File: config.mk
export PLATFORM = ihp-sg13g2
export DESIGN_NAME = microprogram_sequencer
export DESIGN_NICKNAME = d
export VERILOG_FILES = /design/src/rtl/microseq_pkg.sv /design/src/rtl/microseq_next_addr.sv /design/src/rtl/microprogram_sequencer.sv
export SDC_FILE = /design/constraint.sdc
export NUM_CORES = 1
export LEC_CHECK = 0
export BUFFER_PORTS_ARGS = -buffer_cell sg13g2_buf_4
export CAP_MARGIN = 20
export CORE_MARGIN = 17
export CORE_UTILIZATION = 50
export DETAILED_ROUTE_END_ITERATION = 12
export PLACE_DENSITY = 0.72
export SETUP_SLACK_MARGIN = 0.2
export SYNTH_ARGS = -nofsm -noshare
export SYNTH_HDL_FRONTEND = slang
export SYNTH_SLANG_ARGS = --single-unit
File: constraint.sdc
create_clock -name clk -period 1.28 [get_ports clk]
set_input_delay 0.064 -clock clk [delete_from_list [all_inputs] [get_ports clk]]
set_output_delay 0.064 -clock clk [all_outputs]
set_load 0.1 [all_outputs]
File: src/rtl/microseq_pkg.sv
// Shared definitions for the microprogram sequencer.
//   ns_sel_e   : next-state select codes carried in the control word
//   cond_sel_e : condition select codes for the branch/wait condition mux
//   MICROSEQ_ADDR_W : default micro-PC / microstore index width
package microseq_pkg;

  localparam int MICROSEQ_ADDR_W = 6;

  typedef enum logic [2:0] {
    NS_INC     = 3'b000,
    NS_JUMP    = 3'b001,
    NS_DECODE  = 3'b010,
    NS_CBRANCH = 3'b011,
    NS_WAIT    = 3'b100,
    NS_CALL    = 3'b101,
    NS_RETURN  = 3'b110,
    NS_FETCH   = 3'b111
  } ns_sel_e;

  typedef enum logic [1:0] {
    CS_ONE  = 2'b00,
    CS_MFC  = 2'b01,
    CS_COND = 2'b10,
    CS_ZERO = 2'b11
  } cond_sel_e;

endpackage

File: src/rtl/microseq_next_addr.sv
// Combinational next-address selection for the microprogram sequencer.
// Ports:
//   ns_sel      : next-state select field of the current control word
//   t           : selected (and optionally inverted) condition
//   inc         : current index + 1 (wrapping)
//   cr_addr     : branch/call target field
//   decode_addr : entry address from the instruction decoder
//   ret         : micro-subroutine return address
//   next_addr   : address to load when the sequencer advances
//   stall       : WAIT whose condition is false; the caller holds the index
module microseq_next_addr
  import microseq_pkg::*;
#(
  parameter int ADDR_W     = MICROSEQ_ADDR_W,
  parameter int FETCH_ADDR = 1
) (
  input  logic [2:0]        ns_sel,
  input  logic              t,
  input  logic [ADDR_W-1:0] inc,
  input  logic [ADDR_W-1:0] cr_addr,
  input  logic [ADDR_W-1:0] decode_addr,
  input  logic [ADDR_W-1:0] ret,
  output logic [ADDR_W-1:0] next_addr,
  output logic              stall
);

  always_comb begin
    next_addr = inc;
    stall     = 1'b0;
    case (ns_sel)
      NS_INC:     next_addr = inc;
      NS_JUMP:    next_addr = cr_addr;
      NS_DECODE:  next_addr = decode_addr;
      NS_CBRANCH: next_addr = t ? cr_addr : inc;
      // next_addr is the advance target; holding is done by the index
      // register itself, which keeps the current value while stall is high.
      NS_WAIT: begin
        next_addr = inc;
        stall     = ~t;
      end
      NS_CALL:    next_addr = cr_addr;
      NS_RETURN:  next_addr = ret;
      NS_FETCH:   next_addr = ADDR_W'(FETCH_ADDR);
    endcase
  end

endmodule

File: src/rtl/microprogram_sequencer.sv
// Microprogram sequencer: holds the micro-PC that addresses the microstore,
// a one-deep subroutine return register and an MFC-wait watchdog.
// Ports:
//   clk, reset   : rising-edge clock, asynchronous active-high reset
//   ns_sel       : next-state select field of the current control word
//   cr_addr      : branch/call target field
//   inv          : inverts the selected condition
//   cond_sel     : 00 const 1, 01 mfc, 10 cond, 11 const 0
//   mfc, cond    : memory-function-complete and condition-tester inputs
//   decode_addr  : entry address from the instruction decoder
//   index        : registered micro-PC, drives the microstore address
//   stall        : combinational, current cycle is a WAIT with false condition
//   timeout      : registered one-cycle pulse when the watchdog traps
module microprogram_sequencer
  import microseq_pkg::*;
#(
  parameter int ADDR_W       = MICROSEQ_ADDR_W,
  parameter int RESET_ADDR   = 0,
  parameter int FETCH_ADDR   = 1,
  parameter int TRAP_ADDR    = 63,
  parameter int WAIT_TIMEOUT = 255
) (
  input  logic              clk,
  input  logic              reset,
  input  logic [2:0]        ns_sel,
  input  logic [ADDR_W-1:0] cr_addr,
  input  logic              inv,
  input  logic [1:0]        cond_sel,
  input  logic              mfc,
  input  logic              cond,
  input  logic [ADDR_W-1:0] decode_addr,
  output logic [ADDR_W-1:0] index,
  output logic              stall,
  output logic              timeout
);

  localparam bit WD_EN = (WAIT_TIMEOUT > 0);
  // A disabled watchdog still gets a 1-bit counter so the widths stay legal.
  localparam int CNT_W = WD_EN ? $clog2(WAIT_TIMEOUT + 1) : 1;
  localparam logic [CNT_W-1:0] CNT_LAST = WD_EN ? CNT_W'(WAIT_TIMEOUT - 1) : '0;

  logic [ADDR_W-1:0] ret;
  logic [ADDR_W-1:0] inc;
  logic [ADDR_W-1:0] next_addr;
  logic [CNT_W-1:0]  wait_cnt;
  logic              sel_cond;
  logic              t;
  logic              fire;

  always_comb begin
    sel_cond = 1'b1;
    case (cond_sel)
      CS_ONE:  sel_cond = 1'b1;
      CS_MFC:  sel_cond = mfc;
      CS_COND: sel_cond = cond;
      CS_ZERO: sel_cond = 1'b0;
    endcase
  end

  assign t   = sel_cond ^ inv;
  assign inc = index + 1'b1;

  microseq_next_addr #(
    .ADDR_W     (ADDR_W),
    .FETCH_ADDR (FETCH_ADDR)
  ) u_next_addr (
    .ns_sel      (ns_sel),
    .t           (t),
    .inc         (inc),
    .cr_addr     (cr_addr),
    .decode_addr (decode_addr),
    .ret         (ret),
    .next_addr   (next_addr),
    .stall       (stall)
  );

  // Trap on the edge that would complete the WAIT_TIMEOUT-th stalled cycle;
  // a WAIT whose condition is true is not stalled and therefore never traps.
  assign fire = WD_EN && stall && (wait_cnt == CNT_LAST);

  // ---- state register boundary ----
  always_ff @(posedge clk or posedge reset) begin
    if (reset) begin
      index    <= ADDR_W'(RESET_ADDR);
      ret      <= ADDR_W'(FETCH_ADDR);
      wait_cnt <= '0;
      timeout  <= 1'b0;
    end else begin
      timeout <= fire;
      if (fire) begin
        index    <= ADDR_W'(TRAP_ADDR);
        wait_cnt <= '0;
      end else begin
        index    <= stall ? index : next_addr;
        wait_cnt <= (WD_EN && stall) ? wait_cnt + 1'b1 : '0;
      end
      if (ns_sel == NS_CALL) begin
        ret <= inc;
      end
    end
  end

endmodule

* Word-level counts from Yosys, hierarchy flattened *
Cells that the tools add are included.

operators by class
  mux-type cells = 8
  bitwise operators = 2
  reductions and logical operators = 5
  equality and inequality tests = 12
  div/mod/pow operators = 0
  $lt $le $gt $ge = 0
  add/subtract/negate cells = 2
  multiply operators = 0
  shifts and indexed selects = 0

operators by type and width
  kind                                                  number
  one-hot mux 6 bit (6 select lines)                    1
  2-to-1 mux 6 bit                                      3
  2-to-1 mux 8 bit                                      2
  equality test 3 bit (second input constant)           4
  adder 8 x 1 -> 8 bit (second input constant)          1
  equality test 8 bit (second input constant)           1
  adder 6 x 1 -> 6 bit (second input constant)          1
  equality test 3 x 2 -> 1 bit (second input constant)  2
  equality test 2 bit (second input constant)           2
  one-hot mux 1 bit (4 select lines)                    1
  OR reduction 2 bit                                    2
  equality test 3 x 1 -> 1 bit (second input constant)  1
  logical NOT 3 bit                                     1
  equality test 2 x 1 -> 1 bit (second input constant)  1
  logical NOT 2 bit                                     1
  != test 2 x 1 -> 1 bit (second input constant)        1
  logical AND 1 bit                                     1
  2-to-1 mux 1 bit                                      1
  NOT 1 bit                                             1
  XOR 1 bit                                             1

storage, ports and cells
  bits in registers = 21
  memories = 0
  latch bits = 0
  ROM bits = 0
  RAM bits = 0
  output and inout port bits = 8

* Depth between registers and ports, before layout *
Gate-level depths: netlist (run 1).

  depth in word-level cells = 7
  gate-level depth with buffers = 8
  depth with buffers taken out = 6

* Modules after synthesis *
From an unflattened synthesis (run 1), not the netlist that was laid out.

second synthesis, totals
  cells, all modules = 148
  area, all modules = 2,391.1 um^2

by module, submodules not included
  module                  cells each  times used  sequential area each (um^2)  area each (um^2)
  microprogram_sequencer  111         1           1,028.8                      1,983.1
  microseq_next_addr      37          1           0.0                          408.0

* Least setup slack after synthesis (run 1) *
OpenSTA, ideal clock, no wires.

  kind = reg2reg
  start point = register index[0]
  end point = register index[5]
  library setup time = 0.116 ns
  slack = -0.054 ns
  required time = 1.164 ns
  buffers on the path = 0
  cell stages (with the launch flop) = 7
  arrival time = 1.218 ns
  path through = dfrbpq_1 nand4_1 nor2_1 xnor2_1 a21oi_1 a221oi_1 or2_1

between the ends
  cells in the longest elaborated chain, start to end = 5

ends and longest elaborated chain
  item                                    RTL line                      text
  from (decl)                             microprogram_sequencer.sv:32  output logic [ADDR_W-1:0] index,
  from (signal assigned)                  microprogram_sequencer.sv:84  index <= ADDR_W'(RESET_ADDR);
  from (signal assigned)                  microprogram_sequencer.sv:91  index <= ADDR_W'(TRAP_ADDR);
  from (signal assigned)                  microprogram_sequencer.sv:94  index <= stall ? index : next_addr;
  adder 6 x 1 -> 6 bit (*)                microprogram_sequencer.sv:61  assign inc = index + 1'b1;
  2-to-1 mux 6 bit                        microseq_next_addr.sv:34      NS_CBRANCH: next_addr = t ? cr_addr : inc;
  one-hot mux 6 bit (6 select lines) (*)  microseq_next_addr.sv:30      case (ns_sel)
  2-to-1 mux 6 bit (*)                    microprogram_sequencer.sv:94
  2-to-1 mux 6 bit (*)                    microprogram_sequencer.sv:90  if (fire) begin

Mark *: on every way between the ends. The rest lies on a longest branch, timed or not. The select of a mux whose other input is x is not followed.
A chain may end at the register's enable or synchronous reset.

* Final worst setup path (run 1) *
  start point = register wait_cnt[1]
  end point = register index[2]

between the ends
  cells in the longest elaborated chain, start to end = 3
  elaborated cells between the ends (all ways) = 4

ends and longest elaborated chain
  item                                                                         RTL line                      text
  from (decl)                                                                  microprogram_sequencer.sv:45  logic [CNT_W-1:0] wait_cnt;
  from (signal assigned)                                                       microprogram_sequencer.sv:95  wait_cnt <= (WD_EN && stall) ? wait_cnt + 1'b1 : '0;
  equality test 8 bit (*)                                                      microprogram_sequencer.sv:79  assign fire = WD_EN && stall && (wait_cnt == CNT_LAST);
  logical AND 1 bit (*)                                                        microprogram_sequencer.sv:79
  != test 2 x 1 -> 1 bit (no source line) or 2-to-1 mux 6 bit (tied branches)  --

Mark *: on every way between the ends. The rest lies on a longest branch, timed or not.

==> results of run 1 <==
==> final timing paths <==
| check | start | end | slack (ps) | depth (start not counted) |
|---|---|---|---|---|
| min | cr_addr[0] | index[0] | 50 | 3 |
| max in group asynchronous | reset | ret[2] | 780 | 3 |
| min in group asynchronous | reset | wait_cnt[7] | 200 | 2 |
| min reg2reg | ret[0] | ret[0] | 300 | 2 |
| max | wait_cnt[1] | index[2] | 190 | 7 |
| max reg2reg | wait_cnt[1] | index[2] | 190 | 7 |
==> cell families (layout without fill, tap and decap cells) <==
kind of cell              after synthesis  in the layout  synth area share, %
DFF                                    21             21                 42.6
buffers and inverters                  15             85                 3.76
and+or+nand+nor                        70             70                 25.8
xor gates and xnor gates               13             13                 7.82
AOI/OAI and AO/OA                      36             36                 15.5
muxes                                   6              6                 4.51
==> power groups by stage <==
| stage | Sequential, mW | Combinational [mW] | Clock, mW |
|---|---|---|---|
| floorplan | 1.16 | 0.182 | 0 |
| global placement | 1.06 | 0.414 | 0 |
| detailed placement | 1.06 | 0.418 | 0 |
| CTS | 1.04 | 0.425 | 0.238 |
| global route | 1.05 | 0.485 | 0.273 |
| finish | 1.05 | 0.451 | 0.234 |
==> per-layer routing <==
| layer | track usage [%] | wire [um] |
|---|---|---|
| Metal4 | 0 | 235 |
| Metal5 | 0 | 3 |
| Metal3 | 11.2 | 2440 |
| Metal2 | 16.5 | 2750 |
==> per-stage QoR <==
stage | setup slack (ps) | power (mW) | utilization, %
finish | 189 | 1.73 | 73.0
global route | 64.1 | 1.81 | 73.0
CTS | 149 | 1.71 | 67.2
detailed placement | 116 | 1.48 | 65.3
global placement | 126 | 1.47 | 65.3
floorplan | 154 | 1.34 | -
==> worst reg2reg max path, stage by stage, from the launching register on <==
cell	delay (ps)
dfrbpq_2	210
and4_1	190
nand4_1	150
nand2b_1	120
nor2_2	60
buf_8	90
buf_1	70
a22oi_1	80
==> registers in the layout, indices dropped and copies added, names as in the netlist <==
register  cells
timeout       1
index         6
wait_cnt      8
ret           6
==> synth_stat cells, types with 5 or more instances <==
cell type / instances
a221oi_1: 6
dfrbpq_1: 21
a21oi_1: 10
xnor2_1: 11
o21ai_1: 13
nand4_1: 5
inv_1: 11
a22oi_1: 6
nand2_1: 11
nor2_1: 15
mux2_1: 6
nor2b_1: 7
nand2b_1: 8
nand3_1: 9
==> layout make-up <==
| type | instances | area (um^2) |
|---|---|---|
| multi-input combinational | 125 | 1330 |
| fill | 215 | 1200 |
| sequential | 21 | 1040 |
| timing repair buffer | 66 | 746 |
| inverter | 11 | 59.9 |
| clock buffer | 5 | 45.4 |
| clock inverter | 3 | 16.3 |
==> what timing repair did <==
item	CTS	global route
endpoints found under the setup margin	7	15
setup buffers	3	22
cloned	0	0
pin swaps	4	16
resized for setup	2	15
==> parameters.txt, run 1 <==
Parameter                              Value

Clock network
  Post-cts hold buffer count ... 0
  Clock slew at the register clock pins of the worst setup and hold paths ... 70 ps
  H-tree depth ... 2
  Root buf cell ... buf_2
  Insertion delay to the later sink of the worst-skew pair ... 190 ps
  Total clock buffers created by CTS ... 5
  Clock tree from TritonCTS ... done
  # clock sinks ... 21
  Buffers from clock root to sink, at most ... 2

Critical path
  Critical Path Fanout Max ... 5
  Top cell family by delay on the critical path ... simple AND/OR/NAND/NOR gates
  Ordered list of cells on the worst path ... and4_1 -> nand4_1 -> nand2b_1 -> nor2_2 -> buf_8 -> buf_1 -> a22oi_1
  Data arrival time at the worst-slack endpoint ... 1160 ps
  Worst path required time ... about 1400 ps
  Startpoint class of the critical path ... flip-flop
  Number of buffer and inverter stages on the critical path ... 2
  CP max stage delay ... approximately 210 ps
  Slowest CP cell ... dfrbpq_2
  CP Capture Type ... flip-flop
  Critical path class ... flip-flop to flip-flop

STA
  Number of hold violations in the final report ... 0
  Transition time at the pin with the least slew margin ... 240 ps
  Post-route clock period utilization ... 85.2%
  Worst hold margin ... 53.1 ps
  Max-Slew Margin vs Limit ... 90.4%
  Final setup violation count ... 0
  Setup repair after global routing missed its margin ... true
  Peak clock frequency supported by timing ... 916 MHz
  Pins Over Slew Limit ... 0
  Fin crit period ... between 1000 and 1500 ps
  Sum of negative setup slack ... 0 ps
  Worst clock skew on the final layout ... 7.19 ps
  Max-fanout violation count ... 0

Placed design
  Count of port buffers added during placement ... 29
  Final weighted congestion in routability-driven placement ... 0.545
  Placed Cells ... 198
  Standard cell area after detailed placement ... 0.00290 mm^2
  Half-perimeter wire length after placement ... 4040 um

Global routing
  Number of antenna violations at the first check in global routing ... 0
  Maximum number of pins on one net before global-route repair ... 9
  Via count of the first global-routing pass ... 1364
  Sum of overflow across all layers after global routing ... 0
  GR Util All Layers ... under 10%
  Wire length of the first global-routing pass ... 8190 um

Finish
  Area of all placed cells without fillers ... 0.00324 mm^2
  Antenna Diode Count ... 0
  Layout cell share with drive strength beyond 1 ... a little under a quarter
  Final cell count without fillers ... around 230
  Most frequent cells in the layout ... buf_1, buf_4, inv_1
  Synthesis-to-layout area growth ... 34.3%
  Most common cell after layout, fill and taps aside ... buf_1
  Net count of the finished layout ... between 200 and 300

Hold path
  Type of the tightest min-delay check ... primary input to flip-flop

Detailed routing
  DRC marker count from the first detailed-route iteration ... 173
  Routed via count ... 1423
  Final WL ... 5420 um
  Post-route ant nets ... 0
  Number of detailed-route iterations in the first pass ... 4
  Residual DRC ... 0
  WL/cell ... approximately 23 um
  Per-cell via count in the routed design ... roughly 6.2

Synth
  Total standard cell area after synthesis ... about 0.0024 mm^2
  Synthesized area per cell ... 15.0 um^2
  Library cells used by synthesis ... 27
  Area share of the leading cell type in the synthesized netlist ... approximately 43%
  Gate count after technology mapping ... 161
  Syn nets ... between 150 and 200
  Dominant synthesized flop cell ... dfrbpq_1
  Fraction of the yosys area taken by sequential cells ... 42.6%
  Flip-flop and latch count after synthesis ... 21
  Area leader, netlist ... dfrbpq_1
  Synth top area cells ... dfrbpq_1, xnor2_1, o21ai_1
  Total number of yosys warnings ... 1

Power and ir drop
  Logic pwr share ... 26.1%
  Int Power ... 1.27 mW
  Pwr per Cell Area ... approximately 530 mW/mm^2
  Leak Pwr ... 96.1 nW
  Share of power burned in the clock network ... 13.5%
  Maximum vdd drop ... 2.98 mV
  Net Switching ... 463 uW
  Switching Share ... 26.8%
  Sequential group share of total power ... about 60%

Floorplan
  Die Outline Area ... 0.0107 mm^2
  Row cnt ... 17
  Starting density of the core ... roughly 54%
  Placeable core region ... roughly 0.0044 mm^2
  Die span in y ... 103 um
  Tapcell count ... 0
  Horiz. Die Dim ... 103 um
  Number of primary I/O pins ... 30

Run status
  Result of the run ... completed

Flow run
  Count of maximum capacitance violations ... 0
Power figures use the tool's default switching activity.
==> inputs of run 2 (changes only) <==
--- a/config.mk
+++ b/config.mk
@@ -8,9 +8,9 @@
 export BUFFER_PORTS_ARGS = -buffer_cell sg13g2_buf_4
 export CAP_MARGIN = 20
 export CORE_MARGIN = 17
-export CORE_UTILIZATION = 50
+export CORE_UTILIZATION = 51
 export DETAILED_ROUTE_END_ITERATION = 12
-export PLACE_DENSITY = 0.72
+export PLACE_DENSITY = 0.74
 export SETUP_SLACK_MARGIN = 0.2
 export SYNTH_ARGS = -nofsm -noshare
 export SYNTH_HDL_FRONTEND = slang
==> run 2 against run 1 <==
Compared with the run above: critical path depth fell by 1; largest power group unchanged; clock power rose by 5%; register-to-register slack improved by 40 ps; maximum frequency rose by 3.4%; utilization fell by 3.1 points; die area fell by 1.3%; clock-buffer cell count did not move; non-clock buffer count fell by 14; global-route usage rose by 0.27 points.
==> parameters.txt, run 2 (synthesis results as in run 1) <==
Parameter                              Value

Critical path
  CP max stage delay ... 220 ps (about the same)
  Critical path class ... flip-flop to flip-flop
  Critical Path Fanout Max ... 5 (unchanged)
  Worst path required time ... 1380 ps (+30 ps)
  Slowest CP cell ... dfrbpq_2
  Data arrival time at the worst-slack endpoint ... 1160 ps (about the same)
  CP Capture Type ... flip-flop
  Startpoint class of the critical path ... flip-flop
  Ordered list of cells on the worst path ... and4_1 -> nand4_1 -> nand2b_1 -> nor2_2 -> a221oi_1 -> or2_1

Floorplan
  Horiz. Die Dim ... 103 um (-0.66%)
  Starting density of the core ... 55.1% (+0.77 points)
  Tapcell count ... 0 (unchanged)
  Row cnt ... 17 (unchanged)
  Die Outline Area ... 0.0106 mm^2 (-1.3%)
  Number of primary I/O pins ... 30 (unchanged)
  Placeable core region ... 0.00438 mm^2 (-1.4%)
  Die span in y ... 103 um (-0.66%)

Clock network
  Clock slew at the register clock pins of the worst setup and hold paths ... 90 ps (+20 ps)
  # clock sinks ... 21 (unchanged)
  Total clock buffers created by CTS ... 5 (unchanged)
  Root buf cell ... buf_2
  Clock tree from TritonCTS ... done
  Insertion delay to the later sink of the worst-skew pair ... 210 ps (+20 ps)
  H-tree depth ... 2 (unchanged)
  Buffers from clock root to sink, at most ... 2 (unchanged)

Detailed routing
  DRC marker count from the first detailed-route iteration ... 125 (-28%)
  Routed via count ... 1378 (-3.2%)
  Number of detailed-route iterations in the first pass ... 4 (unchanged)
  Residual DRC ... 0 (unchanged)
  Final WL ... 5240 um (-3.3%)
  Metal3 routed WL ... 2210 um (-9.4%)
  WL/cell ... 24.2 um (+3.0%)
  Per-cell via count in the routed design ... 6.35 (+3.1%)
  Total routed wire length on the Metal2 layer ... 2640 um (-3.9%)
  Metal4 Routed Length ... 399 um (+70%)
  Post-route ant nets ... 0 (unchanged)

Run status
  Result of the run ... completed

Finish
  Register with the highest flop count ... wait_cnt
  Most frequent cells in the layout ... buf_4, buf_1, nor2_1
  Flip-flop count of the largest register after layout ... 8 (unchanged)
  Area occupied by registers ... 0.00104 mm^2 (unchanged)
  Most common cell after layout, fill and taps aside ... buf_4
  Area of combinational cells with multiple inputs ... 0.00130 mm^2 (-1.9%)
  Layout cell share with drive strength beyond 1 ... 22.1% (-1.3 points)
  Net count of the finished layout ... 238 (-5.6%)
  Biggest regs ... wait_cnt (8), index (6), ret (6)
  Antenna Diode Count ... 0 (unchanged)
  Synthesis-to-layout area growth ... 26.8%
  Filler Cell Count ... 226 (+5.1%)

STA
  Final setup violation count ... 0 (unchanged)
  Worst clock skew on the final layout ... 18.1 ps (+10.9 ps)
  Setup repair after global routing missed its margin ... true
  Post-route clock period utilization ... 82.5% (-2.8 points)
  Worst hold margin ... 38.8 ps (-14.4 ps)
  Sum of negative setup slack ... 0 ps (unchanged)
  Max-fanout violation count ... 0 (unchanged)
  Number of hold violations in the final report ... 0 (unchanged)
  Pins Over Slew Limit ... 0 (unchanged)
  Max-Slew Margin vs Limit ... 90.9% (+0.52 points)
  Peak clock frequency supported by timing ... 948 MHz (+3.4%)
  Fin crit period ... 1060 ps (-35.7 ps)
  Transition time at the pin with the least slew margin ... 227 ps (-13.1 ps)

Placed design
  Count of port buffers added during placement ... 29 (unchanged)
  Half-perimeter wire length after placement ... 4060 um (+0.42%)
  Final weighted congestion in routability-driven placement ... 0.471 (-14%)

Global routing
  Global-route track usage on Metal3 ... 10.8% (-0.45 points)
  Sum of overflow across all layers after global routing ... 0 (unchanged)
  Global-route layer with the greatest usage ... Metal2
  Via count of the first global-routing pass ... 1357 (-0.51%)
  Maximum number of pins on one net before global-route repair ... 9 (unchanged)
  Metal2 Use GR ... 17.2% (+0.77 points)
  Metal4 track demand over resource ... 1.11% (+1.1 points)
  Wire length of the first global-routing pass ... 8320 um (+1.6%)
  Number of antenna violations at the first check in global routing ... 0 (unchanged)
  GR Util All Layers ... 7.03% (+0.27 points)

Hold path
  Type of the tightest min-delay check ... primary input to flip-flop

Flow run
  Count of maximum capacitance violations ... 0 (unchanged)

Power and ir drop
  Maximum vdd drop ... 4.88 mV (+64%)
  Pwr per Cell Area ... 568 mW/mm^2 (+6.2%)
  Leak Pwr ... 98.0 nW (+2.0%)
run 2: cell count changes in the layout (fill, tap and decap cells not counted), moves of 2 or more:
cell	change
buf_1	-15
nor2_1	+7
nor2_2	-7
buf_2	+2
buf_4	+2
buf_8	-2
nand2b_1	+2
nand2b_2	-2
run 2: per-stage QoR:
step | setup slack [ps] | utilization [%] | std cells | power [mW] | cell area, um^2
after global routing | 165 | 69.9 | 217 | 1.81 | 3060
after CTS | 203 | 67.7 | 206 | 1.72 | 2970
after detailed placement | 151 | 66.2 | 198 | 1.49 | 2900
after floorplan | 154 | - | 161 | 1.34 | 2420
after global placement | 167 | 66.2 | 198 | 1.48 | 2900
final | 225 | 69.9 | 217 | 1.74 | 3060
run 2: final timing paths:
kind                              from     endpoint  slack, ps  depth (start not counted)
max in group asynchronous        reset  wait_cnt[5]        880                          3
hold reg to reg                 ret[2]       ret[2]        300                          2
hold / removal              cr_addr[0]     index[0]         40                          3
setup reg to reg           wait_cnt[1]     index[5]        220                          6
setup / recovery           wait_cnt[1]     index[5]        220                          6
min in group asynchronous        reset  wait_cnt[4]        110                          2
run 2: cell type report:
class	count	share of cell area, %
Clock buffer	5	1.48
Clock inverter	3	0.533
Inverter	11	1.96
Multi-Input combinational cell	125	42.6
Sequential cell	21	34.1
Timing Repair Buffer	52	19.3
run 2: where the power goes:
part           switching [mW]  internal [mW]
combinational           0.282          0.177
clock                   0.160         0.0856
sequential             0.0343          0.998
total                   0.476           1.26
run 2: worst max-delay path: cells and delay by family (launching register included):
kind	cells	cell delay (ps)
flip-flops	1	220
AO/OA/AOI/OAI	1	170
AND/OR/NAND/NOR	5	580
run 2: repair_timing:
action                                  4_1_cts  5_1_grt
gates resized for setup                       2        4
pin swaps                                     0        8
setup buffers                                 0       11
endpoints found under the setup margin        1        5
hold buffers                                  0        0
run 2: per-layer routing:
layer   share of wire (%)  up-vias
Metal2                 50      613
Metal1                  -      689
Metal5                  0        -
Metal4                7.6        0
Metal3                 42       76
==> inputs of run 3 (changes only) <==
--- a/config.mk
+++ b/config.mk
@@ -8,9 +8,9 @@
 export BUFFER_PORTS_ARGS = -buffer_cell sg13g2_buf_4
 export CAP_MARGIN = 20
 export CORE_MARGIN = 17
-export CORE_UTILIZATION = 51
+export CORE_UTILIZATION = 50
 export DETAILED_ROUTE_END_ITERATION = 12
-export PLACE_DENSITY = 0.74
+export PLACE_DENSITY = 0.75
 export SETUP_SLACK_MARGIN = 0.2
 export SYNTH_ARGS = -nofsm -noshare
 export SYNTH_HDL_FRONTEND = slang
==> constraint.sdc (replaced) <==
create_clock -name clk -period 0.9 [get_ports clk]
set_input_delay 0.045 -clock clk [delete_from_list [all_inputs] [get_ports clk]]
set_output_delay 0.045 -clock clk [all_outputs]
set_load 0.1 [all_outputs]
==> run 3 against run 2 <==
Compared with the run above: the flow now finishes with violations (negative setup slack); combinational power up 84%; clock power up 45%; non-clock buffer count increased by 41; sequential share of layout area fell by 5.5 points; sequential power is 43% higher; global-route usage is 0.78 points higher; worst hold slack worse by 25 ps; critical path type unchanged; critical endpoint unchanged; largest power group unchanged.
==> parameters.txt, run 3 (synthesis results as in run 1) <==
Parameter                              Value

Finish
  Area of all placed cells without fillers ... 0.00364 mm^2 (+19%)
  Most frequent cells in the layout ... buf_1, buf_4, dfrbpq_1
  Net count of the finished layout ... 279 (+17%)
  Synthesis-to-layout area growth ... 50.7%
  Flip-flop count of the largest register after layout ... 8 (unchanged)
  Layout cell share with drive strength beyond 1 ... 26.4% (+4.2 points)
  Antenna Diode Count ... 0 (unchanged)
  Register with the highest flop count ... wait_cnt
  Filler Cell Count ... 158 (-30%)
  Biggest regs ... wait_cnt (8), index (6), ret (6)
  Most common cell after layout, fill and taps aside ... buf_1
  Final standard cell utilization of the core ... 81.9% (+12 points)

Critical path
  Crit. Startpoint ... index[1]
  Reg-to-reg startpoint ... index[1]
  Top cell family by delay on the critical path ... simple AND/OR/NAND/NOR gates
  Data arrival time at the worst-slack endpoint ... 1230 ps (+70 ps)
  CP Capture Type ... flip-flop
  Critical Path Fanout Max ... 3 (-2)
  Worst path required time ... 990 ps (-390 ps)
  CP max stage delay ... 210 ps (about the same)
  Ordered list of cells on the worst path ... nand4_1 -> nor2_1 -> xnor2_1 -> a21oi_1 -> a221oi_1 -> or2_1
  Slowest CP cell ... dfrbpq_2
  Number of buffer and inverter stages on the critical path ... 0 (unchanged)
  Startpoint class of the critical path ... flip-flop
  Critical path class ... flip-flop to flip-flop

STA
  Max-fanout violation count ... 0 (unchanged)
  Fin crit period ... 1140 ps (+85.0 ps)
  Max-Slew Margin vs Limit ... 90.0% (-0.97 points)
  Final setup violation count ... 17 (+17)
  Worst hold margin ... 13.7 ps (-25.1 ps)
  Transition time at the pin with the least slew margin ... 251 ps (+24.2 ps)
  Post-route clock period utilization ... 127% (+44 points)
  Minimum setup slack in the final design ... -240 ps (-465 ps)
  Setup repair after global routing missed its margin ... true
  Peak clock frequency supported by timing ... 877 MHz (-7.5%)
  Pins Over Slew Limit ... 0 (unchanged)
  Worst clock skew on the final layout ... 5.78 ps (-12.3 ps)
  Number of hold violations in the final report ... 0 (unchanged)

Detailed routing
  Post-route ant nets ... 0 (unchanged)
  Per-cell via count in the routed design ... 5.91 (-7.0%)
  Final WL ... 6040 um (+15%)
  WL/cell ... 23.4 um (-3.1%)
  DRC marker count from the first detailed-route iteration ... 109 (-13%)
  Number of detailed-route iterations in the first pass ... 4 (unchanged)
  Residual DRC ... 0 (unchanged)
  Routed via count ... 1524 (+11%)

Run status
  Result of the run ... finished with violations
  Failing checks ... negative setup slack

Floorplan
  Horiz. Die Dim ... 103 um (+0.67%)
  Row cnt ... 17 (unchanged)
  Tapcell count ... 0 (unchanged)
  Starting density of the core ... 54.3% (-0.77 points)
  Number of primary I/O pins ... 30 (unchanged)
  Placeable core region ... 0.00444 mm^2 (+1.4%)
  Die Outline Area ... 0.0107 mm^2 (+1.3%)
  Die span in y ... 103 um (+0.67%)

Hold path
  Beginning of the worst hold path ... cr_addr[0]
  Type of the tightest min-delay check ... primary input to flip-flop

Clock network
  Total clock buffers created by CTS ... 5 (unchanged)
  Clock slew at the register clock pins of the worst setup and hold paths ... 80 ps (about the same)
  Buffers from clock root to sink, at most ... 2 (unchanged)
  Post-cts hold buffer count ... 0 (unchanged)
  Root buf cell ... buf_2
  Insertion delay to the later sink of the worst-skew pair ... 210 ps (about the same)
  # clock sinks ... 21 (unchanged)
  H-tree depth ... 2 (unchanged)
  Clock tree from TritonCTS ... done

Power and ir drop
  Pwr per Cell Area ... 734 mW/mm^2 (+29%)
  Maximum vdd drop ... 5.94 mV (+22%)
  Leak Pwr ... 87.0 nW (-11%)

Global routing
  GR Util All Layers ... 7.81% (+0.78 points)
  Wire length of the first global-routing pass ... 9300 um (+12%)
  Via count of the first global-routing pass ... 1523 (+12%)
  Number of antenna violations at the first check in global routing ... 0 (unchanged)
  Maximum number of pins on one net before global-route repair ... 9 (unchanged)
  Sum of overflow across all layers after global routing ... 0 (unchanged)

Placed design
  Final weighted congestion in routability-driven placement ... 0.503 (+6.8%)
  Count of port buffers added during placement ... 29 (unchanged)
  Standard cell area after detailed placement ... 0.00322 mm^2 (+11%)
  Half-perimeter wire length after placement ... 4660 um (+15%)

Flow run
  Count of maximum capacitance violations ... 0 (unchanged)
## run 3: cell count changes in the layout (fill, tap and decap cells not counted), moves of 3 or more
| cell | change |
|---|---|
| buf_2 | +4 |
| buf_16 | +5 |
| buf_1 | +29 |
| nor2_2 | +6 |
| nor2_1 | -6 |
| buf_8 | +3 |
## run 3: area by class of cell
type                    count  area, um^2  share of cell area [%]
clock buffers               5        45.4                    1.25
inverters                  11        67.1                    1.85
multi-input cells         125        1330                    36.6
clock inverters             3        16.3                   0.449
repair buffers             93        1140                    31.2
flip-flops and latches     21        1040                    28.6
## run 3: path summary, 6_finish.rpt
| path | slack [ps] | end | depth (start not counted) |
|---|---|---|---|
| max in group asynchronous | 410 | ret[2] | 3 |
| min in group asynchronous | 170 | wait_cnt[1] | 2 |
| setup reg to reg | -240 | index[5] | 6 |
| hold reg to reg | 300 | ret[2] | 2 |
| hold / removal | 10 | index[0] | 3 |
| setup / recovery | -240 | index[5] | 6 |
## run 3: through the flow
stage                     TNS, ps  worst slack [ps]  total power, mW  std cells
final                       -2190              -240             2.67        258
after global routing        -3430              -302             2.76        258
after CTS                   -1790              -156             2.56        256
after detailed placement    -2800              -220             2.18        238
after global placement      -1940              -136             2.16        238
after floorplan              -555              -226             1.91        161
## run 3: worst register-to-register path: stages (launching register included)
cell and delay, ps:
dfrbpq_2 210, nand4_1 180, nor2_1 140, xnor2_1 150, a21oi_1 70, a221oi_1 160
or2_1 110
## run 3: power by group
part	internal (mW)	switching (mW)	total [mW]
logic	0.399	0.446	0.846
clock network	0.122	0.234	0.356
registers	1.42	0.0465	1.47
total	1.94	0.727	2.67
## run 3: per-layer routing
metal | global-route usage [%] | share of wire (%) | routed length [um] | vias up
Metal1 | - | - | - | 771
Metal3 | 12.0 | 44 | 2650 | 46
Metal4 | 0 | 3.6 | 216 | 2
Metal2 | 20.3 | 52 | 3170 | 705
Metal5 | 0 | 0.18 | 11 | -
## run 3: timing repair
item / CTS / global route
endpoints found under the setup margin: 26 / 26
pin swaps: 7 / 6
endpoints found under the hold margin: 0 / 0
resized for setup: 11 / 23
setup buffers: 10 / 2
